[src/rtl/cnt_ce_gate.sv]
// Counting-window enable generator for the cbnce event counter: synchronises EVT_IN,
// detects rising edges and emits one-cycle CE pulses only while the window is open.
module cnt_ce_gate #(
  parameter int unsigned TMR         = 0,
  parameter int unsigned SYNC_STAGES = 2,
  parameter int unsigned GATE_W      = 16
) (
  input  logic              CLK,
  input  logic              RST,
  input  logic              EVT_IN,
  input  logic              START,
  input  logic              STOP,
  input  logic              CLEAR,
  input  logic [GATE_W-1:0] GATE_LEN,
  output logic              CE,
  output logic              CNT_RST,
  output logic              BUSY,
  output logic              DONE,
  output logic [1:0]        STATE
);

  typedef enum logic [1:0] {
    S_IDLE = 2'b00,
    S_CLR  = 2'b01,
    S_RUN  = 2'b10,
    S_DONE = 2'b11
  } state_t;

  // Everything except the FSM state that is protected by triplication.
  typedef struct packed {
    logic [GATE_W-1:0] gcnt;
    logic              glim;
    logic              ce;
    logic              cnt_rst;
    logic              busy;
    logic              done;
  } aux_t;

  logic [SYNC_STAGES-1:0] sync_q;
  logic                   prev_q;
  logic                   edge_q;

  logic [1:0] state_raw;
  state_t     state_v;
  state_t     state_n;
  aux_t       aux_v;
  aux_t       aux_n;

  always_ff @(posedge CLK or posedge RST) begin
    if (RST) begin
      sync_q <= '0;
      prev_q <= 1'b0;
      edge_q <= 1'b0;
    end else begin
      sync_q <= {sync_q[SYNC_STAGES-2:0], EVT_IN};
      prev_q <= sync_q[SYNC_STAGES-1];
      edge_q <= sync_q[SYNC_STAGES-1] & ~prev_q;
    end
  end

  assign state_v = state_t'(state_raw);

  always_comb begin
    state_n         = state_v;
    aux_n           = aux_v;
    aux_n.cnt_rst   = 1'b0;
    aux_n.ce        = edge_q & (state_v == S_RUN) & ~STOP & ~CLEAR;
    if (CLEAR) begin
      state_n       = S_IDLE;
      aux_n.cnt_rst = 1'b1;
    end else begin
      case (state_v)
        S_IDLE, S_DONE: begin
          if (START) begin
            state_n       = S_CLR;
            aux_n.cnt_rst = 1'b1;
          end
        end
        S_CLR: begin
          // glim remembers whether the sampled length was non-zero (0 = run until STOP)
          state_n    = S_RUN;
          aux_n.gcnt = GATE_LEN;
          aux_n.glim = |GATE_LEN;
        end
        S_RUN: begin
          if (STOP) begin
            state_n = S_DONE;
          end else if (aux_v.glim) begin
            if (aux_v.gcnt == GATE_W'(1)) state_n = S_DONE;
            aux_n.gcnt = aux_v.gcnt - 1'b1;
          end
        end
        default: state_n = S_IDLE;
      endcase
    end
    aux_n.busy = (state_n == S_CLR) || (state_n == S_RUN);
    aux_n.done = (state_n == S_DONE);
  end

  generate
    if (TMR != 0) begin : g_tmr
      logic [1:0] state_a, state_b, state_c;
      aux_t       aux_a, aux_b, aux_c;

      always_ff @(posedge CLK or posedge RST) begin
        if (RST) begin
          state_a <= S_IDLE;
          state_b <= S_IDLE;
          state_c <= S_IDLE;
          aux_a   <= '0;
          aux_b   <= '0;
          aux_c   <= '0;
        end else begin
          state_a <= state_n;
          state_b <= state_n;
          state_c <= state_n;
          aux_a   <= aux_n;
          aux_b   <= aux_n;
          aux_c   <= aux_n;
        end
      end

      // Bitwise majority: a single corrupted copy is outvoted and rewritten next cycle.
      assign state_raw = (state_a & state_b) | (state_a & state_c) | (state_b & state_c);
      assign aux_v     = (aux_a & aux_b) | (aux_a & aux_c) | (aux_b & aux_c);
    end else begin : g_simplex
      logic [1:0] state_q;
      aux_t       aux_q;

      always_ff @(posedge CLK or posedge RST) begin
        if (RST) begin
          state_q <= S_IDLE;
          aux_q   <= '0;
        end else begin
          state_q <= state_n;
          aux_q   <= aux_n;
        end
      end

      assign state_raw = state_q;
      assign aux_v     = aux_q;
    end
  endgenerate

  assign CE      = aux_v.ce;
  assign CNT_RST = aux_v.cnt_rst;
  assign BUSY    = aux_v.busy;
  assign DONE    = aux_v.done;
  assign STATE   = state_raw;

endmodule

[config.mk]
export PLATFORM = ihp-sg13g2
export DESIGN_NAME = cnt_ce_gate
export DESIGN_NICKNAME = d
export VERILOG_FILES = /design/src/rtl/cnt_ce_gate.sv
export SDC_FILE = /design/constraint.sdc
export NUM_CORES = 1
export LEC_CHECK = 0
export ABC_AREA = 0
export BUFFER_PORTS_ARGS = -buffer_cell sg13g2_buf_2
export CORE_MARGIN = 25
export CORE_UTILIZATION = 45
export CTS_CLUSTER_SIZE = 4
export DETAILED_ROUTE_END_ITERATION = 12
export PLACE_DENSITY_LB_ADDON = 0.08
export SYNTH_ARGS = -nofsm -noshare
export SYNTH_HDL_FRONTEND = slang
export SYNTH_SLANG_ARGS = --single-unit
[constraint.sdc]
create_clock -name CLK -period 2.88 [get_ports CLK]
set_clock_uncertainty 0.15 [all_clocks]
set_input_delay 0.144 -clock CLK [delete_from_list [all_inputs] [get_ports CLK]]
set_output_delay 0.144 -clock CLK [all_outputs]
set_load 0.05 [all_outputs]
[ihp-sg13g2_excerpts/config.mk]
# Some lines of ihp-sg13g2/config.mk
# A value set with ?= is a default, which the design's own settings replace.
export DONT_USE_CELLS += \
sg13g2_lgcp_1 \
sg13g2_sighold \
sg13g2_slgcp_1 \
sg13g2_dfrbp_2
export CORE_MARGIN ?= 17.5
export PLACE_DENSITY ?= 0.65
export MIN_ROUTING_LAYER    ?= Metal2
export MAX_ROUTING_LAYER    ?= Metal5
[ihp-sg13g2_excerpts/tech.lef]
# Some lines of ihp-sg13g2/lef/sg13g2_tech.lef
LAYER Metal2
  TYPE ROUTING ;
  DIRECTION VERTICAL ;
  PITCH 0.48 ;
  WIDTH 0.20 ;
END Metal2
LAYER Metal3
  TYPE ROUTING ;
  DIRECTION HORIZONTAL ;
  PITCH 0.42 ;
  WIDTH 0.20 ;
END Metal3
LAYER Metal4
  TYPE ROUTING ;
  DIRECTION VERTICAL ;
  PITCH 0.48 ;
  WIDTH 0.20 ;
END Metal4
LAYER Metal5
  TYPE ROUTING ;
  DIRECTION HORIZONTAL ;
  PITCH 0.42 ;
  WIDTH 0.20 ;
END Metal5
# Some lines of ihp-sg13g2/lef/sg13g2_stdcell.lef
SITE CoreSite
  CLASS CORE ;
  SIZE 0.48 BY 3.78 ;
END CoreSite
[ihp-sg13g2_excerpts/setRC.tcl]
# Some lines of ihp-sg13g2/setRC.tcl
# Resistance in kohm and capacitance in pF, per um of wire. Final timing uses extracted values instead.
set_layer_rc -layer Metal2 -resistance 2.53519E-03 -capacitance 1.69121E-04
set_layer_rc -layer Metal3 -resistance 1.54329E-03 -capacitance 1.82832E-04
set_layer_rc -layer Metal4 -resistance 6.31424E-04 -capacitance 1.66454E-04
set_layer_rc -layer Metal5 -resistance 6.84051E-04 -capacitance 8.57431E-05
set_wire_rc -signal -resistance 2.07259E-03 -capacitance 1.73072E-04
set_wire_rc -clock -resistance 2.48603E-03 -capacitance 1.44812E-04
[ihp-sg13g2_excerpts/cells.lib]
/* Parts of the Liberty data used for synthesis and timing (excerpt, values as in the source).
   Cells: for some kinds of gate, the type with the most total area after synthesis of run 1. Some
   cells of the worst setup path after layout of run 1 are included. Delay tables are given for some
   arcs of that path, cut to the rows and columns near its slews and loads. Everything else is left
   out. */
/* ihp-sg13g2/lib/sg13g2_stdcell_typ_1p20V_25C.lib */
library (sg13g2_stdcell_typ_1p20V_25C) {
  delay_model : table_lookup;
  capacitive_load_unit (1,pf);
  leakage_power_unit : "1pW";
  time_unit : "1ns";
  voltage_unit : "1V";
  nom_temperature : 25;
  nom_voltage : 1.2;
  operating_conditions (sg13g2_stdcell_typ_1p20V_25C) {
    process : 1;
    temperature : 25;
    voltage : 1.2;
  }
  lu_table_template (TIMING_DELAY_7x7ds1) {
    variable_1 : input_net_transition;
    variable_2 : total_output_net_capacitance;
  }
  cell (sg13g2_a21oi_1) {
    area : 9.072;
    cell_leakage_power : 114.477;
    pin (Y) {
      direction : "output";
      function : "!((A1*A2)+B1)";
      max_capacitance : 0.3;
      timing () {
        related_pin : "A1";
        timing_sense : negative_unate;
        timing_type : combinational;
        cell_fall (TIMING_DELAY_7x7ds1) {
          index_1 ("0.0966, 0.174");
          index_2 ("0.001, 0.0234, 0.039");
          values ( \
            "0.0686326, 0.176287, 0.240891", \
            "0.0868663, 0.213236, 0.281434" \
          );
        }
      }
    }
    pin (A1) {
      direction : "input";
      capacitance : 0.00301392;
    }
    pin (A2) {
      direction : "input";
      capacitance : 0.00304949;
    }
    pin (B1) {
      direction : "input";
      capacitance : 0.00287829;
    }
  }
  cell (sg13g2_and2_1) {
    area : 9.072;
    pin (X) {
      direction : "output";
      function : "(A*B)";
      max_capacitance : 0.3;
      timing () {
        related_pin : "A";
        timing_sense : positive_unate;
        timing_type : combinational;
        cell_rise (TIMING_DELAY_7x7ds1) {
          index_1 ("0.3294, 0.6408");
          index_2 ("0.001, 0.0234");
          values ( \
            "0.149466, 0.222967", \
            "0.189275, 0.270038" \
          );
        }
      }
    }
    pin (A) {
      direction : "input";
      capacitance : 0.00254256;
    }
    pin (B) {
      direction : "input";
      capacitance : 0.00253612;
    }
  }
  cell (sg13g2_buf_1) {
    area : 7.2576;
    pin (X) {
      direction : "output";
      function : "A";
      max_capacitance : 0.3;
      timing () {
        related_pin : "A";
        timing_sense : positive_unate;
        timing_type : combinational;
        cell_rise (TIMING_DELAY_7x7ds1) {
          index_1 ("0.0186, 0.0966");
          index_2 ("0.001, 0.0234, 0.039");
          values ( \
            "0.0497009, 0.115315, 0.158891", \
            "0.0829743, 0.149228, 0.192875" \
          );
        }
      }
    }
    pin (A) {
      direction : "input";
      capacitance : 0.00226339;
    }
  }
  cell (sg13g2_dfrbpq_1) {
    area : 48.9888;
    cell_leakage_power : 510.516;
    pin (Q) {
      direction : "output";
      function : "IQ";
      max_capacitance : 0.3;
      timing () {
        related_pin : "CLK";
        timing_sense : non_unate;
        timing_type : rising_edge;
        cell_fall (TIMING_DELAY_7x7ds1) {
          index_1 ("0.0186, 0.0966");
          index_2 ("0.0234, 0.039");
          values ( \
            "0.209118, 0.243731", \
            "0.246853, 0.281603" \
          );
        }
      }
    }
    pin (CLK) {
      direction : "input";
      capacitance : 0.00276968;
    }
    pin (D) {
      direction : "input";
      capacitance : 0.00141962;
    }
    pin (RESET_B) {
      direction : "input";
      capacitance : 0.00508666;
    }
    ff (IQ,IQN) {
      clear : "RESET_B'";
      clocked_on : "CLK";
      next_state : "D";
    }
  }
  cell (sg13g2_nand2b_1) {
    area : 9.072;
    pin (Y) {
      direction : "output";
      function : "!(!A_N*B)";
      max_capacitance : 0.3;
      timing () {
        related_pin : "A_N";
        timing_sense : positive_unate;
        timing_type : combinational;
        cell_fall (TIMING_DELAY_7x7ds1) {
          index_1 ("0.0186, 0.0966");
          index_2 ("0.001, 0.0234, 0.039");
          values ( \
            "0.0626503, 0.158686, 0.222765", \
            "0.0948581, 0.191487, 0.25572" \
          );
        }
      }
    }
    pin (A_N) {
      direction : "input";
      capacitance : 0.00224218;
    }
    pin (B) {
      direction : "input";
      capacitance : 0.00302537;
    }
  }
  cell (sg13g2_nor4_2) {
    area : 21.7728;
    pin (Y) {
      direction : "output";
      function : "!(A+B+C+D)";
      max_capacitance : 0.6;
      timing () {
        related_pin : "A";
        timing_sense : negative_unate;
        timing_type : combinational;
        cell_rise (TIMING_DELAY_7x7ds1) {
          index_1 ("0.0966, 0.174");
          index_2 ("0.001, 0.0468, 0.078");
          values ( \
            "0.13666, 0.41212, 0.597162", \
            "0.153314, 0.431654, 0.616906" \
          );
        }
      }
    }
    pin (A) {
      direction : "input";
      capacitance : 0.00575888;
    }
    pin (B) {
      direction : "input";
      capacitance : 0.00571716;
    }
    pin (C) {
      direction : "input";
      capacitance : 0.00567206;
    }
    pin (D) {
      direction : "input";
      capacitance : 0.00553397;
    }
  }
  cell (sg13g2_o21ai_1) {
    area : 9.072;
    cell_leakage_power : 126.64;
    pin (Y) {
      direction : "output";
      function : "!((A1+A2)*B1)";
      max_capacitance : 0.3;
    }
    pin (A1) {
      direction : "input";
      capacitance : 0.00337155;
    }
    pin (A2) {
      direction : "input";
      capacitance : 0.0033406;
    }
    pin (B1) {
      direction : "input";
      capacitance : 0.00320963;
    }
  }
}
### Word level (Yosys, flattened, before mapping)

Index checks and enable logic that the tools add are counted.

* add/subtract/negate cells: 1
* equality and inequality tests: 9
* bitwise gates (word level): 7
* reduce and logical (&&, ||, !) cells: 7
* multiplexer cells: 12

Operators with widths (number)
* 2-to-1 mux 16 bit: 2
* one-hot mux 16 bit (2 select lines): 1
* == test 16 x 1 -> 1 bit, second input constant: 1
* OR reduction 16 bit: 1
* subtractor 16 x 1 -> 16 bit, second input constant: 1
* 2-to-1 mux 2 bit: 5
* == test 2 bit, second input constant: 4
* one-hot mux 2 bit (3 select lines): 1
* bitwise AND 1 bit: 4
* == test 2 x 1 -> 1 bit, second input constant: 2
* inequality test 2 bit, second input constant: 2
* AND reduction 4 bit: 1
* 2-to-1 mux 1 bit: 3
* inverter 1 bit: 3
* logical NOT 2 bit: 1
* AND reduction 2 bit: 1
* nonzero test 2 bit: 1
* OR reduction 2 bit: 1
* logical OR 1 bit: 1

* logic and storage cells: 46
* register bits after elaboration: 27
* input port bits: 22
* output and inout port bits: 6

### Depth between registers and ports, before layout

Gate-level depths: netlist of run 1.

* word-level depth: 8
* gate-level depth with buffers: 7
* gate-level depth less buffers: 5

### Worst setup path after synthesis of run 1

Ideal clock, no wire load.

* path type: reg2reg
* start point: register g_simplex.state_q[1] (netlist: STATE[1])
* end point: register g_simplex.aux_q (netlist bit aux_v[10])
* slack: 1.498 ns
* period minus slack after synthesis: 1.382 ns
* required time: 2.604 ns
* buffers on the path: 2
* data arrival time: 1.106 ns
* cell stages (with the launch flop): 8
* setup time: 0.126 ns
* cell sequence: dfrbpq_1 > nor2b_1 > buf_4 > a21oi_1 > or2_1 > buf_1 > o21ai_1 > o21ai_1

* cells in the longest elaborated chain, start to end: 3
* elaborated cells between the ends (all ways): 7
* classes of those cells: eq/ne: 4; mux: 1; reduce/logical: 2

Ends and longest elaborated chain
* from (decl): RTL line 127 `logic [1:0] state_q;`
* from (signal assigned): RTL line 135 `state_q <= state_n;`
* == test 2 bit / == test 2 x 1 -> 1 bit (equally long branches): RTL line 72 `case (state_v)`
* inequality test 2 bit (no line) / nonzero test 2 bit (equally long branches)
* AND reduction 4 bit (no line)
* to (signal assigned): RTL line 136 `aux_q <= aux_n;`
* to (decl): RTL line 128 `aux_t aux_q;`

Several ways; a longest one is shown, not always the timed one.
A chain may end at the register's enable or synchronous reset.

### Worst setup path after layout of run 1

* start point: register g_simplex.aux_q (netlist bit aux_v[5])
* end point: register g_simplex.aux_q (netlist bit aux_v[15])

* cells in the longest elaborated chain, start to end: 4

Ends and longest elaborated chain
* subtractor 16 x 1 -> 16 bit: RTL line 90 `aux_n.gcnt = aux_v.gcnt - 1'b1;`
* 2-to-1 mux 16 bit: RTL line 88 `end else if (aux_v.glim) begin`
* 2-to-1 mux 16 bit: RTL line 86 `if (STOP) begin`
* one-hot mux 16 bit (2 select lines): RTL line 72

No other way between the ends. The select of a mux whose other input is x is not followed.

### The excerpt's cells in the synthesized netlist of run 1

Instances and area
* dfrbpq_1: number 27, area 1322.7 sq um
* o21ai_1: number 28, area 254.0 sq um
* a21oi_1: number 16, area 145.2 sq um
* and2_1: number 6, area 54.4 sq um
* nor4_2: number 2, area 43.5 sq um
* nand2b_1: number 3, area 27.2 sq um
* buf_1: number 3, area 21.8 sq um
* other types (18): number 88, area 905.0 sq um
* total: number 173, area 2773.8 sq um

### Slew, load and delay along the final worst setup path of run 1

Loads are pin plus wire capacitance. Wire resistance can move a delay away from a plain table lookup.

* path type: reg2reg
* clock arrival at the launching flip-flop: 0.1937 ns

Arc by arc
* dfrbpq_1: arc CLK to Q, transitions rise to fall, input wire delay 0.0000 ns, slew at the input 0.0459 ns, load capacitance 0.0369 pF, cell delay 0.2518 ns
* nor4_2: arc A to Y, transitions fall to rise, input wire delay 0.0009 ns, slew at the input 0.1184 ns, load capacitance 0.0363 pF, cell delay 0.3537 ns
* and2_1: arc A to X, transitions rise to rise, input wire delay 0.0008 ns, slew at the input 0.3510 ns, load capacitance 0.0200 pF, cell delay 0.2148 ns
* buf_1: arc A to X, transitions rise to rise, input wire delay 0.0002 ns, slew at the input 0.0962 ns, load capacitance 0.0314 pF, cell delay 0.1713 ns
* a21oi_1: arc A1 to Y, transitions rise to fall, input wire delay 0.0003 ns, slew at the input 0.1340 ns, load capacitance 0.0048 pF, cell delay 0.0975 ns
* nand2b_1: arc A_N to Y, transitions fall to fall, input wire delay 0.0000 ns, slew at the input 0.0662 ns, load capacitance 0.0058 pF, cell delay 0.1028 ns
* a22oi_1: arc B1 to Y, transitions fall to rise, input wire delay 0.0000 ns, slew at the input 0.0563 ns, load capacitance 0.0023 pF, cell delay 0.0797 ns

* data arrival time: 1.4675 ns
* required time: 2.8025 ns
* slack: 1.3349 ns

==> results by group, run 1 <==
Cells and area
  • Share of layout cells above drive strength 1: 0.1690
  • Antenna diodes: 0
  • Most frequent cells in the layout: 28 x o21ai_1, 27 x dfrbpq_1, 27 x buf_2, 16 x a21oi_1, 15 x inv_1
  • Post-Layout Cell Count: 213
  • Final nets: 236
  • Commonest non-fill, non-tap cell in the layout: o21ai_1
  • Filler cells: 343
  • Finished Cell Area: 3070 µm²
  • Area growth syn-to-layout: 10.66%

Worst setup path
  • Critical path data arrival time: 1.47 ns
  • Critical setup path kind: reg -> reg
  • Critical Path RT: 2.80 ns
  • Critical path endpoint category: register
  • Worst setup SP type: register
  • Crit Path Max Fanout: 8

Timing
  • Final period util: 0.5365
  • Slew headroom: 0.8600
  • Final Hold Viols: 0
  • Max-slew violations: 0
  • Peak Freq: 647.2 MHz
  • Final Setup Violations: 0
  • Worst Max-Slew Pin Slew: 0.3510 ns
  • RSZ-0062 raised after global routing: false
  • TNS Setup: 0 ns
  • Min Tclk post-route: 1.545 ns
  • Max-fanout violation count: 0

Global routing
  • Vias in the first global route: 1402
  • Largest net degree at the start of global routing: 9
  • GRT Total Usage: 0.04731
  • First-pass GRT wire length: 8683 µm
  • Grt Metal4 use: 0
  • Metal2 usage: 0.1208
  • Initial antenna violation count: 0
  • Overflow after GRT: 0
  • GRT busiest layer: Metal2
  • Metal3 Track Usage GR: 0.07375

Synthesis
  • Synth warn: 1
  • Mean area per synthesized cell: 16.04 µm²
  • Synth Instances: 173
  • Syn nets: 195
  • Number of synthesized register bits: 27
  • Synth area leaders: dfrbpq_1 48%, o21ai_1 9.2%, a21oi_1 5.2%
  • Sequential fraction of the synthesis area: 0.4768
  • Synth Cell Area: 2774 µm²
  • Synth top area share: 0.4768
  • Top cell type by total area after synthesis: dfrbpq_1
  • Post-synthesis cell type count: 25

Floorplanning
  • Die height: 128.5 µm
  • Die W: 128.5 µm
  • Initial Utilization: 0.4719
  • Tap cell count: 0
  • Die area: 16520 µm²
  • Ports: 28
  • Core area: 5879 µm²
  • Cell Rows: 20

Clock network
  • # clock sinks: 27
  • Worst-Skew Late Latency: 0.20 ns
  • Post-CTS setup buffers: 0
  • CTS Buf Count: 5
  • Clk Tree Root Cell: buf_4
  • Clock transition at the registers of the reported paths: 0.05 ns
  • CTS tree: built
  • Clk buf depth: 2
  • CTS H-tree depth: 2

Placed design
  • DP HPWL: 4356 µm
  • Dpl cell area: 2943 µm²
  • Cell total after placement: 204
  • Gpl congestion: 0.5038
  • Port bufs: 27

Min path
  • Hold WC Path Type: in -> reg

Run status
  • Status: completed

Route
  • DR WL Metal4: 210 µm
  • Iteration-0 DRC count of the detailed router: 71
  • WL Metal2: 2957 µm
  • WL final: 5454 µm
  • Drt drc: 0
  • DR WL Metal3: 2286 µm
  • Via density per instance: 6.512
  • Via count: 1387
  • Final ANT Viol Nets: 0
  • Drt wl/cell: 25.61 µm
  • Pre-antenna DRT Iters: 4

Power
  • Power per cell area: 307.6 nW/µm²
  • Leakage dissipation: 190.8 nW
  • Worst vdd ir: 0.002712 V

Job
  • Max-cap viol count: 0
-- cells by family (layout without fill, tap and decap cells) --
logic type,after synthesis,count (layout),share of synthesized area
xor gates and xnor gates,1,1,0.005233
DFF,27,27,0.4768
muxes,1,1,0.006541
AOI/OAI and AO/OA,59,59,0.2059
buffers and inverters,24,64,0.09158
and+or+nand+nor,61,61,0.2139
-- power breakdown --
part	switching [mW]	internal (mW)
Sequential	0.0609	0.602
Combinational	0.0820	0.0540
Clock	0.0798	0.0653
-- worst max-delay path: stages (launching register included) --
cell,delay (ns)
dfrbpq_1,0.25
nor4_2,0.35
and2_1,0.21
buf_1,0.17
a21oi_1,0.10
nand2b_1,0.10
a22oi_1,0.08
-- layer usage --
layer,share of wire,vias up
Metal4,0.039,0
Metal3,0.42,47
Metal2,0.54,615
Metal5,0,-
Metal1,-,725
-- cell usage after synthesis --
| cell | number |
|---|---|
| nand2b_1 | 3 |
| nor2_2 | 1 |
| buf_4 | 1 |
| nor2_1 | 13 |
| nand4_1 | 6 |
| nor2b_1 | 6 |
| dfrbpq_1 | 27 |
| buf_1 | 3 |
| a22oi_1 | 10 |
| or4_1 | 1 |
| o21ai_1 | 28 |
| or2_1 | 1 |
| nor3_1 | 2 |
| buf_8 | 6 |
| mux2_1 | 1 |
| inv_1 | 14 |
| a21oi_1 | 16 |
| nor4_2 | 2 |
| nor4_1 | 10 |
| and2_1 | 6 |
| a21o_1 | 5 |
| or4_2 | 1 |
| xor2_1 | 1 |
| nand2_1 | 3 |
| nand3_1 | 6 |
-- layout make-up --
type                            instances  area (µm²)  area share
Sequential cell                        27        1323      0.4309
Clock inverter                          1       5.443    0.001773
Timing Repair Buffer                   44       395.5      0.1288
Multi-Input combinational cell        122        1198      0.3901
Clock buffer                            5       72.58     0.02364
Inverter                               14       76.20     0.02482
-- timing repair --
| action | 4_1_cts | 5_1_grt |
|---|---|---|
| resized for setup | 0 | 0 |
| hold buffers | 3 | 0 |
| hold endpoints to repair | 2 | 0 |
-- state kept, by name, summed over array words and instances, names as in the netlist --
signal,flops
BUSY,1
CE,1
CNT_RST,1
DONE,1
STATE,2
aux_v,17
edge_q,1
prev_q,1
sync_q,2
-- path summary, 6_finish.rpt --
| path | from | to | slack (ns) | cells past startpoint |
|---|---|---|---|---|
| min | START | CNT_RST | 0.02 | 3 |
| min in group asynchronous | RST | aux_v[20] | 0.13 | 2 |
| max | aux_v[5] | aux_v[15] | 1.33 | 6 |
| min reg2reg | sync_q[0] | sync_q[1] | 0.05 | 0 |
| max in group asynchronous | RST | aux_v[7] | 2.15 | 3 |
| max reg2reg | aux_v[5] | aux_v[15] | 1.33 | 6 |
-- through the flow --
| step | power, mW | setup WS (ns) | hold WS (ns) | util |
|---|---|---|---|---|
| 5_1_grt | 0.9858 | 1.210 | 0.01357 | 0.5222 |
| 3_5_place_dp | 0.8016 | 1.368 | 0.03818 | 0.5006 |
| 4_1_cts | 0.9465 | 1.358 | 0.01192 | 0.5222 |
| 2_1_floorplan | 0.7672 | 1.498 | 0.02623 | - |
| 6_report | 0.9443 | 1.335 | 0.01814 | 0.5222 |
| 3_3_place_gp | 0.7967 | 1.383 | 0.03500 | 0.5006 |
Power figures use the tool's default switching activity.
==> inputs of run 2 (changes only) <==
Settings changed: ABC_AREA 0 to 1.
Clock period 2.88 ns to 1.4 ns, I/O delays scaled along.
==> run 2 against run 1 <==
Power is 120% higher. Clock power is 100% higher. Critical endpoint is now BUSY. Core utilization is 8.7 points higher. Critical path type unchanged. Worst setup slack worse by 1.2 ns. Sequential share of layout area is 3.4 points lower. Clock-buffer cell count stayed put.
==> results by group, run 2 <==
Clock network
  • Clock transition at the registers of the reported paths: 0.05 ns (about the same)
  • Clk buf depth: 2 (unchanged)
  • CTS tree: built
  • # clock sinks: 27 (unchanged)
  • CTS H-tree depth: 2 (unchanged)
  • Worst-Skew Late Latency: 0.19 ns (about the same)
  • Clk Tree Root Cell: buf_4
  • CTS Buf Count: 5 (unchanged)

Floorplanning
  • Die W: 126.8 µm (-1.3%)
  • Initial Utilization: 0.4846 (+0.01269)
  • Core area: 5481 µm² (-6.8%)
  • Die height: 126.8 µm (-1.3%)
  • Die area: 16090 µm² (-2.6%)
  • Cell Rows: 19 (-5.0%)
  • Tap cell count: 0 (unchanged)
  • Ports: 28 (unchanged)

Worst setup path
  • Worst path buffer plus inverter count: 2 (+1)
  • FF-to-FF setup slack: 0.10 ns (-1.23 ns)
  • Crit-path leading delay family: buffers and inverters
  • Critical Path RT: 1.31 ns (-1.49 ns)
  • CP Cell Sequence: nand2_1, inv_1, o21ai_1, dlygate4sd3_1, nor2_2, xnor2_1
  • Slowest CP cell: dlygate4sd3_1
  • Critical setup path kind: reg -> reg
  • Crit Path Max Fanout: 4 (-4)
  • Critical path data arrival time: 1.21 ns (-0.26 ns)
  • Worst setup SP type: register
  • Critical path endpoint category: register
  • CP max stage delay: 0.40 ns (+0.05 ns)

Min path
  • Hold WC Path Type: in -> async

Placed design
  • Dpl cell area: 2934 µm² (-0.31%)
  • Gpl congestion: 0.5232 (+3.9%)
  • DP HPWL: 3986 µm (-8.5%)
  • Cell total after placement: 217 (+6.4%)
  • Pre-CTS WS: 0.1208 ns (-1.247 ns)
  • Port bufs: 27 (unchanged)

Timing
  • Peak Freq: 769.9 MHz (+19%)
  • Fin Hold WS: 0.001736 ns (-0.01640 ns)
  • Final Setup Violations: 0 (unchanged)
  • TNS Setup: 0 ns (unchanged)
  • Slew headroom: 0.9051 (+0.04512)
  • Final Hold Viols: 0 (unchanged)
  • Min Tclk post-route: 1.299 ns (-0.2462 ns)
  • RSZ-0062 raised after global routing: false
  • Max-slew violations: 0 (unchanged)
  • Final period util: 0.9277 (+0.3913)
  • Worst Max-Slew Pin Slew: 0.2379 ns (-0.1131 ns)
  • Max-fanout violation count: 0 (unchanged)
  • Final setup margin: 0.1012 ns (-1.234 ns)

Global routing
  • Overflow after GRT: 0 (unchanged)
  • Metal2 usage: 0.1103 (-0.01051)
  • Largest net degree at the start of global routing: 9 (unchanged)
  • GRT Total Usage: 0.04624 (-0.001069)
  • Vias in the first global route: 1452 (+3.6%)
  • Initial antenna violation count: 0 (unchanged)
  • Metal3 Track Usage GR: 0.07811 (+0.004364)
  • Grt Metal4 use: 0 (unchanged)
  • First-pass GRT wire length: 8517 µm (-1.9%)
  • GRT busiest layer: Metal2

Route
  • Iteration-0 DRC count of the detailed router: 28 (-61%)
  • Drt wl/cell: 20.69 µm (-19%)
  • Drt drc: 0 (unchanged)
  • Via density per instance: 5.593 (-14%)
  • WL final: 5027 µm (-7.8%)
  • Pre-antenna DRT Iters: 4 (unchanged)
  • Final ANT Viol Nets: 0 (unchanged)
  • Via count: 1359 (-2.0%)

Cells and area
  • Commonest non-fill, non-tap cell in the layout: nand2_1
  • Max FFs per register: 17 (unchanged)
  • Antenna diodes: 0 (unchanged)
  • Area growth syn-to-layout: 25.61%
  • Finished Cell Area: 3337 µm² (+8.7%)
  • Share of layout cells above drive strength 1: 0.2140 (+0.04498)
  • Most frequent cells in the layout: 34 x nand2_1, 28 x buf_2, 26 x dfrbpq_1, 19 x inv_1, 19 x dlygate4sd3_1
  • Post-Layout Cell Count: 243 (+14%)
  • Final core utilization: 0.6087 (+0.08652)
  • Final nets: 266 (+13%)

Synthesis
  • Syn nets: 206 (+5.6%)
  • Synth Flop Type: dfrbpq_1
  • Sequential fraction of the synthesis area: 0.4980 (+0.02110)
  • Number of synthesized register bits: 27 (unchanged)
  • Synth warn: 1 (unchanged)
  • Synth top area share: 0.4980 (+0.02110)
  • Top cell type by total area after synthesis: dfrbpq_1
  • Synth Instances: 184 (+6.4%)
  • Synth Cell Area: 2656 µm² (-4.3%)
  • Post-synthesis cell type count: 24 (-4.0%)
  • Synth area leaders: dfrbpq_1 50%, nand2_1 9.3%, o21ai_1 6.1%
  • Mean area per synthesized cell: 14.44 µm² (-10%)
  • Most frequent cells after synthesis: 34 x nand2_1, 27 x dfrbpq_1, 19 x nor2_1
  • Dominant cell by count in the synthesized netlist: nand2_1

Power
  • Power per cell area: 618.8 nW/µm² (+100%)
  • Leakage dissipation: 151.5 nW (-21%)
  • Worst vdd ir: 0.005639 V (+110%)
  • Total power: 2.065 mW (+120%)

Job
  • Max-cap viol count: 0 (unchanged)

Run status
  • Status: completed
[run 2: cell types whose count changed after synthesis, sizes merged, moves of 8 or more]
cell and delta:
a22oi -10, o21ai -10, nand2 +35, nor4 -8
nor2 +14
[run 2: metal layers]
metal | wire, µm | share of wire
Metal2 | 2608 | 0.52
Metal3 | 2364 | 0.47
Metal4 | 54 | 0.011
Metal5 | 0 | 0
[run 2: logic make-up (layout without fill, tap and decap cells)]
| kind of cell | Yosys count | in the layout | synth area share |
|---|---|---|---|
| and+or+nand+nor | 97 | 97 | 0.3115 |
| AOI/OAI and AO/OA | 35 | 35 | 0.1216 |
| buffers and inverters | 24 | 83 | 0.06352 |
| DFF | 27 | 27 | 0.4980 |
| xor gates and xnor gates | 1 | 1 | 0.005464 |
[run 2: path summary, 6_finish.rpt]
check                             from   endpoint  cells after the start
min in group CLK           GATE_LEN[2]   aux_v[7]                      4
hold / removal                     RST   STATE[1]                      2
setup reg to reg              STATE[0]       BUSY                      6
hold reg to reg              sync_q[0]  sync_q[1]                      0
setup / recovery              STATE[0]       BUSY                      6
max in group asynchronous          RST   STATE[0]                      3
[run 2: cell type report]
cell class                 instances  area, µm²
timing repair buffer              58      660.4
inverter                          19      105.2
clock buffer                       5      72.58
multi-input combinational        133       1168
fill                             308       2145
clock inverter                     1      5.443
sequential                        27       1325
[run 2: power breakdown]
part | switching, mW | internal [mW]
registers | 0.0776 | 1.28
logic | 0.231 | 0.179
clock network | 0.160 | 0.134
total | 0.468 | 1.60
[run 2: what timing repair did]
action,CTS,global route
hold endpoints to repair,20,0
endpoints found under the setup margin,0,3
setup buffers,0,1
gates resized for setup,0,3
hold buffers,19,0
==> inputs of run 3 (changes only) <==
Settings changed: REMOVE_ABC_BUFFERS set to 1.
==> run 3 against run 2 <==
Clock-buffer cell count unchanged. Via count up 3.1%. Highest routed layer unchanged. Largest cell class unchanged. Non-clock buffer count grew 1. Design area decreased by 0.33%. Die area is the same. First-iteration DRC count grew to 3.4 times the previous value. Power is 0.40% higher. Worst setup slack improved by 0.016 ns. Register-to-register slack improved by 0.02 ns. Final cell count up 0.41%.
==> results by group, run 3 (synthesis gave the netlist of run 2 again) <==
Run status
  • Status: completed

Timing
  • Final Hold Viols: 0 (unchanged)
  • RSZ-0062 raised after global routing: false
  • Peak Freq: 779.5 MHz (+1.2%)
  • TNS Setup: 0 ns (unchanged)
  • Worst Max-Slew Pin Slew: 0.2629 ns (+0.02499 ns)
  • Slew headroom: 0.8952 (-0.009967)
  • Final period util: 0.9163 (-0.01144)
  • Final Setup Violations: 0 (unchanged)
  • Max-fanout violation count: 0 (unchanged)
  • Max-slew violations: 0 (unchanged)
  • Min Tclk post-route: 1.283 ns (-0.01602 ns)

Global routing
  • Largest net degree at the start of global routing: 9 (unchanged)
  • GRT Total Usage: 0.04726 (+0.001015)
  • GRT busiest layer: Metal2
  • Grt Metal4 use: 0 (unchanged)
  • Vias in the first global route: 1403 (-3.4%)
  • Overflow after GRT: 0 (unchanged)
  • First-pass GRT wire length: 8589 µm (+0.85%)
  • Initial antenna violation count: 0 (unchanged)
  • Metal3 Track Usage GR: 0.07252 (-0.005595)
  • Metal2 usage: 0.1222 (+0.01190)

Route
  • Iteration-0 DRC count of the detailed router: 96 (+240%)
  • Via density per instance: 5.742 (+2.7%)
  • Via count: 1401 (+3.1%)
  • Drt drc: 0 (unchanged)
  • Pre-antenna DRT Iters: 4 (unchanged)
  • Final ANT Viol Nets: 0 (unchanged)
  • Drt wl/cell: 21.78 µm (+5.3%)
  • WL final: 5314 µm (+5.7%)

Floorplanning
  • Die area: 16090 µm² (unchanged)
  • Core area: 5481 µm² (unchanged)
  • Tap cell count: 0 (unchanged)
  • Ports: 28 (unchanged)
  • Initial Utilization: 0.4846 (unchanged)
  • Die height: 126.8 µm (unchanged)
  • Die W: 126.8 µm (unchanged)
  • Cell Rows: 19 (unchanged)

Clock network
  • Clk buf depth: 2 (unchanged)
  • CTS tree: built
  • Worst-Skew Late Latency: 0.20 ns (about the same)
  • CTS H-tree depth: 2 (unchanged)
  • # clock sinks: 27 (unchanged)
  • CTS Buf Count: 5 (unchanged)
  • Post-CTS setup buffers: 0 (unchanged)
  • Clk Tree Root Cell: buf_4
  • Clock transition at the registers of the reported paths: 0.05 ns (about the same)

Placed design
  • Port bufs: 27 (unchanged)
  • Gpl congestion: 0.4898 (-6.4%)
  • DP HPWL: 4100 µm (+2.9%)

Power
  • Leakage dissipation: 154.1 nW (+1.7%)
  • Power per cell area: 623.2 nW/µm² (+0.72%)
  • Worst vdd ir: 0.004567 V (-19%)
  • Total power: 2.073 mW (+0.40%)

Cells and area
  • Max FFs per register: 17 (unchanged)
  • Area of the multi-input gates: 1165 µm² (-0.31%)
  • Most frequent cells in the layout: 34 x nand2_1, 30 x buf_2, 27 x dfrbpq_1
  • Commonest non-fill, non-tap cell in the layout: nand2_1
  • Final nets: 267 (+0.38%)
  • Share of layout cells above drive strength 1: 0.2090 (-0.004975)
  • Filler cells: 294 (-4.5%)
  • Area growth syn-to-layout: 25.21%
  • Sequential cell area: 1323 µm² (-0.14%)
  • Antenna diodes: 0 (unchanged)

Worst setup path
  • Critical path data arrival time: 1.21 ns (about the same)
  • FF-to-FF setup slack: 0.12 ns (+0.02 ns)
  • Critical setup path kind: reg -> reg
  • Crit Path Max Fanout: 7 (+3)
  • Critical path endpoint category: register
  • Critical Path RT: 1.33 ns (+0.02 ns)
  • Worst setup SP type: register

Min path
  • Hold WC Path Type: in -> reg

Job
  • Max-cap viol count: 0 (unchanged)
-- run 3: changes by cell type in the layout (fill, tap and decap cells not counted), sizes merged --
| cell | before | now |
|---|---|---|
| buf | 44 | 45 |
-- run 3: final cells by class --
class,count,share of cell area
Sequential cell,27,0.3977
Multi-Input combinational cell,133,0.3502
Timing Repair Buffer,59,0.1969
Clock buffer,5,0.02182
Inverter,19,0.03164
Clock inverter,1,0.001637
-- run 3: worst max-delay path, cell delays in order (launching register included) --
cell and delay, ns:
dfrbpq_1 0.22, inv_2 0.05, nand2_2 0.04, buf_2 0.12, nand2_1 0.07, o21ai_1 0.12, dlygate4sd3_1 0.39
-- run 3: power breakdown --
part	internal [mW]	switching, mW
sequential	1.28	0.0801
combinational	0.177	0.235
clock	0.134	0.165
total	1.59	0.480
-- run 3: per-stage QoR --
step	utilization	setup slack, ns	cell area [µm²]	hold slack, ns	instances
finish	0.6068	0.1172	3326	0.01424	244
floorplan	-	-0.07122	2593	-0.04777	179
CTS	0.6061	0.04782	3322	0.006571	244
global route	0.6068	0.01822	3326	0.01769	244
detailed placement	0.5353	0.1141	2934	0.01214	219
global placement	0.5353	0.1748	2934	0.01256	219
-- run 3: layer usage --
layer | up-vias | part of all wire | routed length [µm]
Metal3 | 34 | 0.43 | 2259
Metal1 | 737 | - | -
Metal5 | - | 0 | 0
Metal4 | 0 | 0.030 | 158
Metal2 | 630 | 0.55 | 2897
-- run 3: repair_timing --
item / CTS / global route
setup endpoints to repair: 0 / 4
hold buffers: 19 / 0
hold endpoints to repair: 20 / 0
resized for setup: 0 / 2
-- run 3: final timing paths --
kind	from	end	depth (start not counted)
max in group asynchronous	RST	aux_v[16]	3
hold reg to reg	sync_q[0]	sync_q[1]	0
setup / recovery	STATE[0]	CNT_RST	6
min in group asynchronous	RST	CE	2
hold / removal	GATE_LEN[15]	aux_v[4]	4
setup reg to reg	STATE[0]	CNT_RST	6
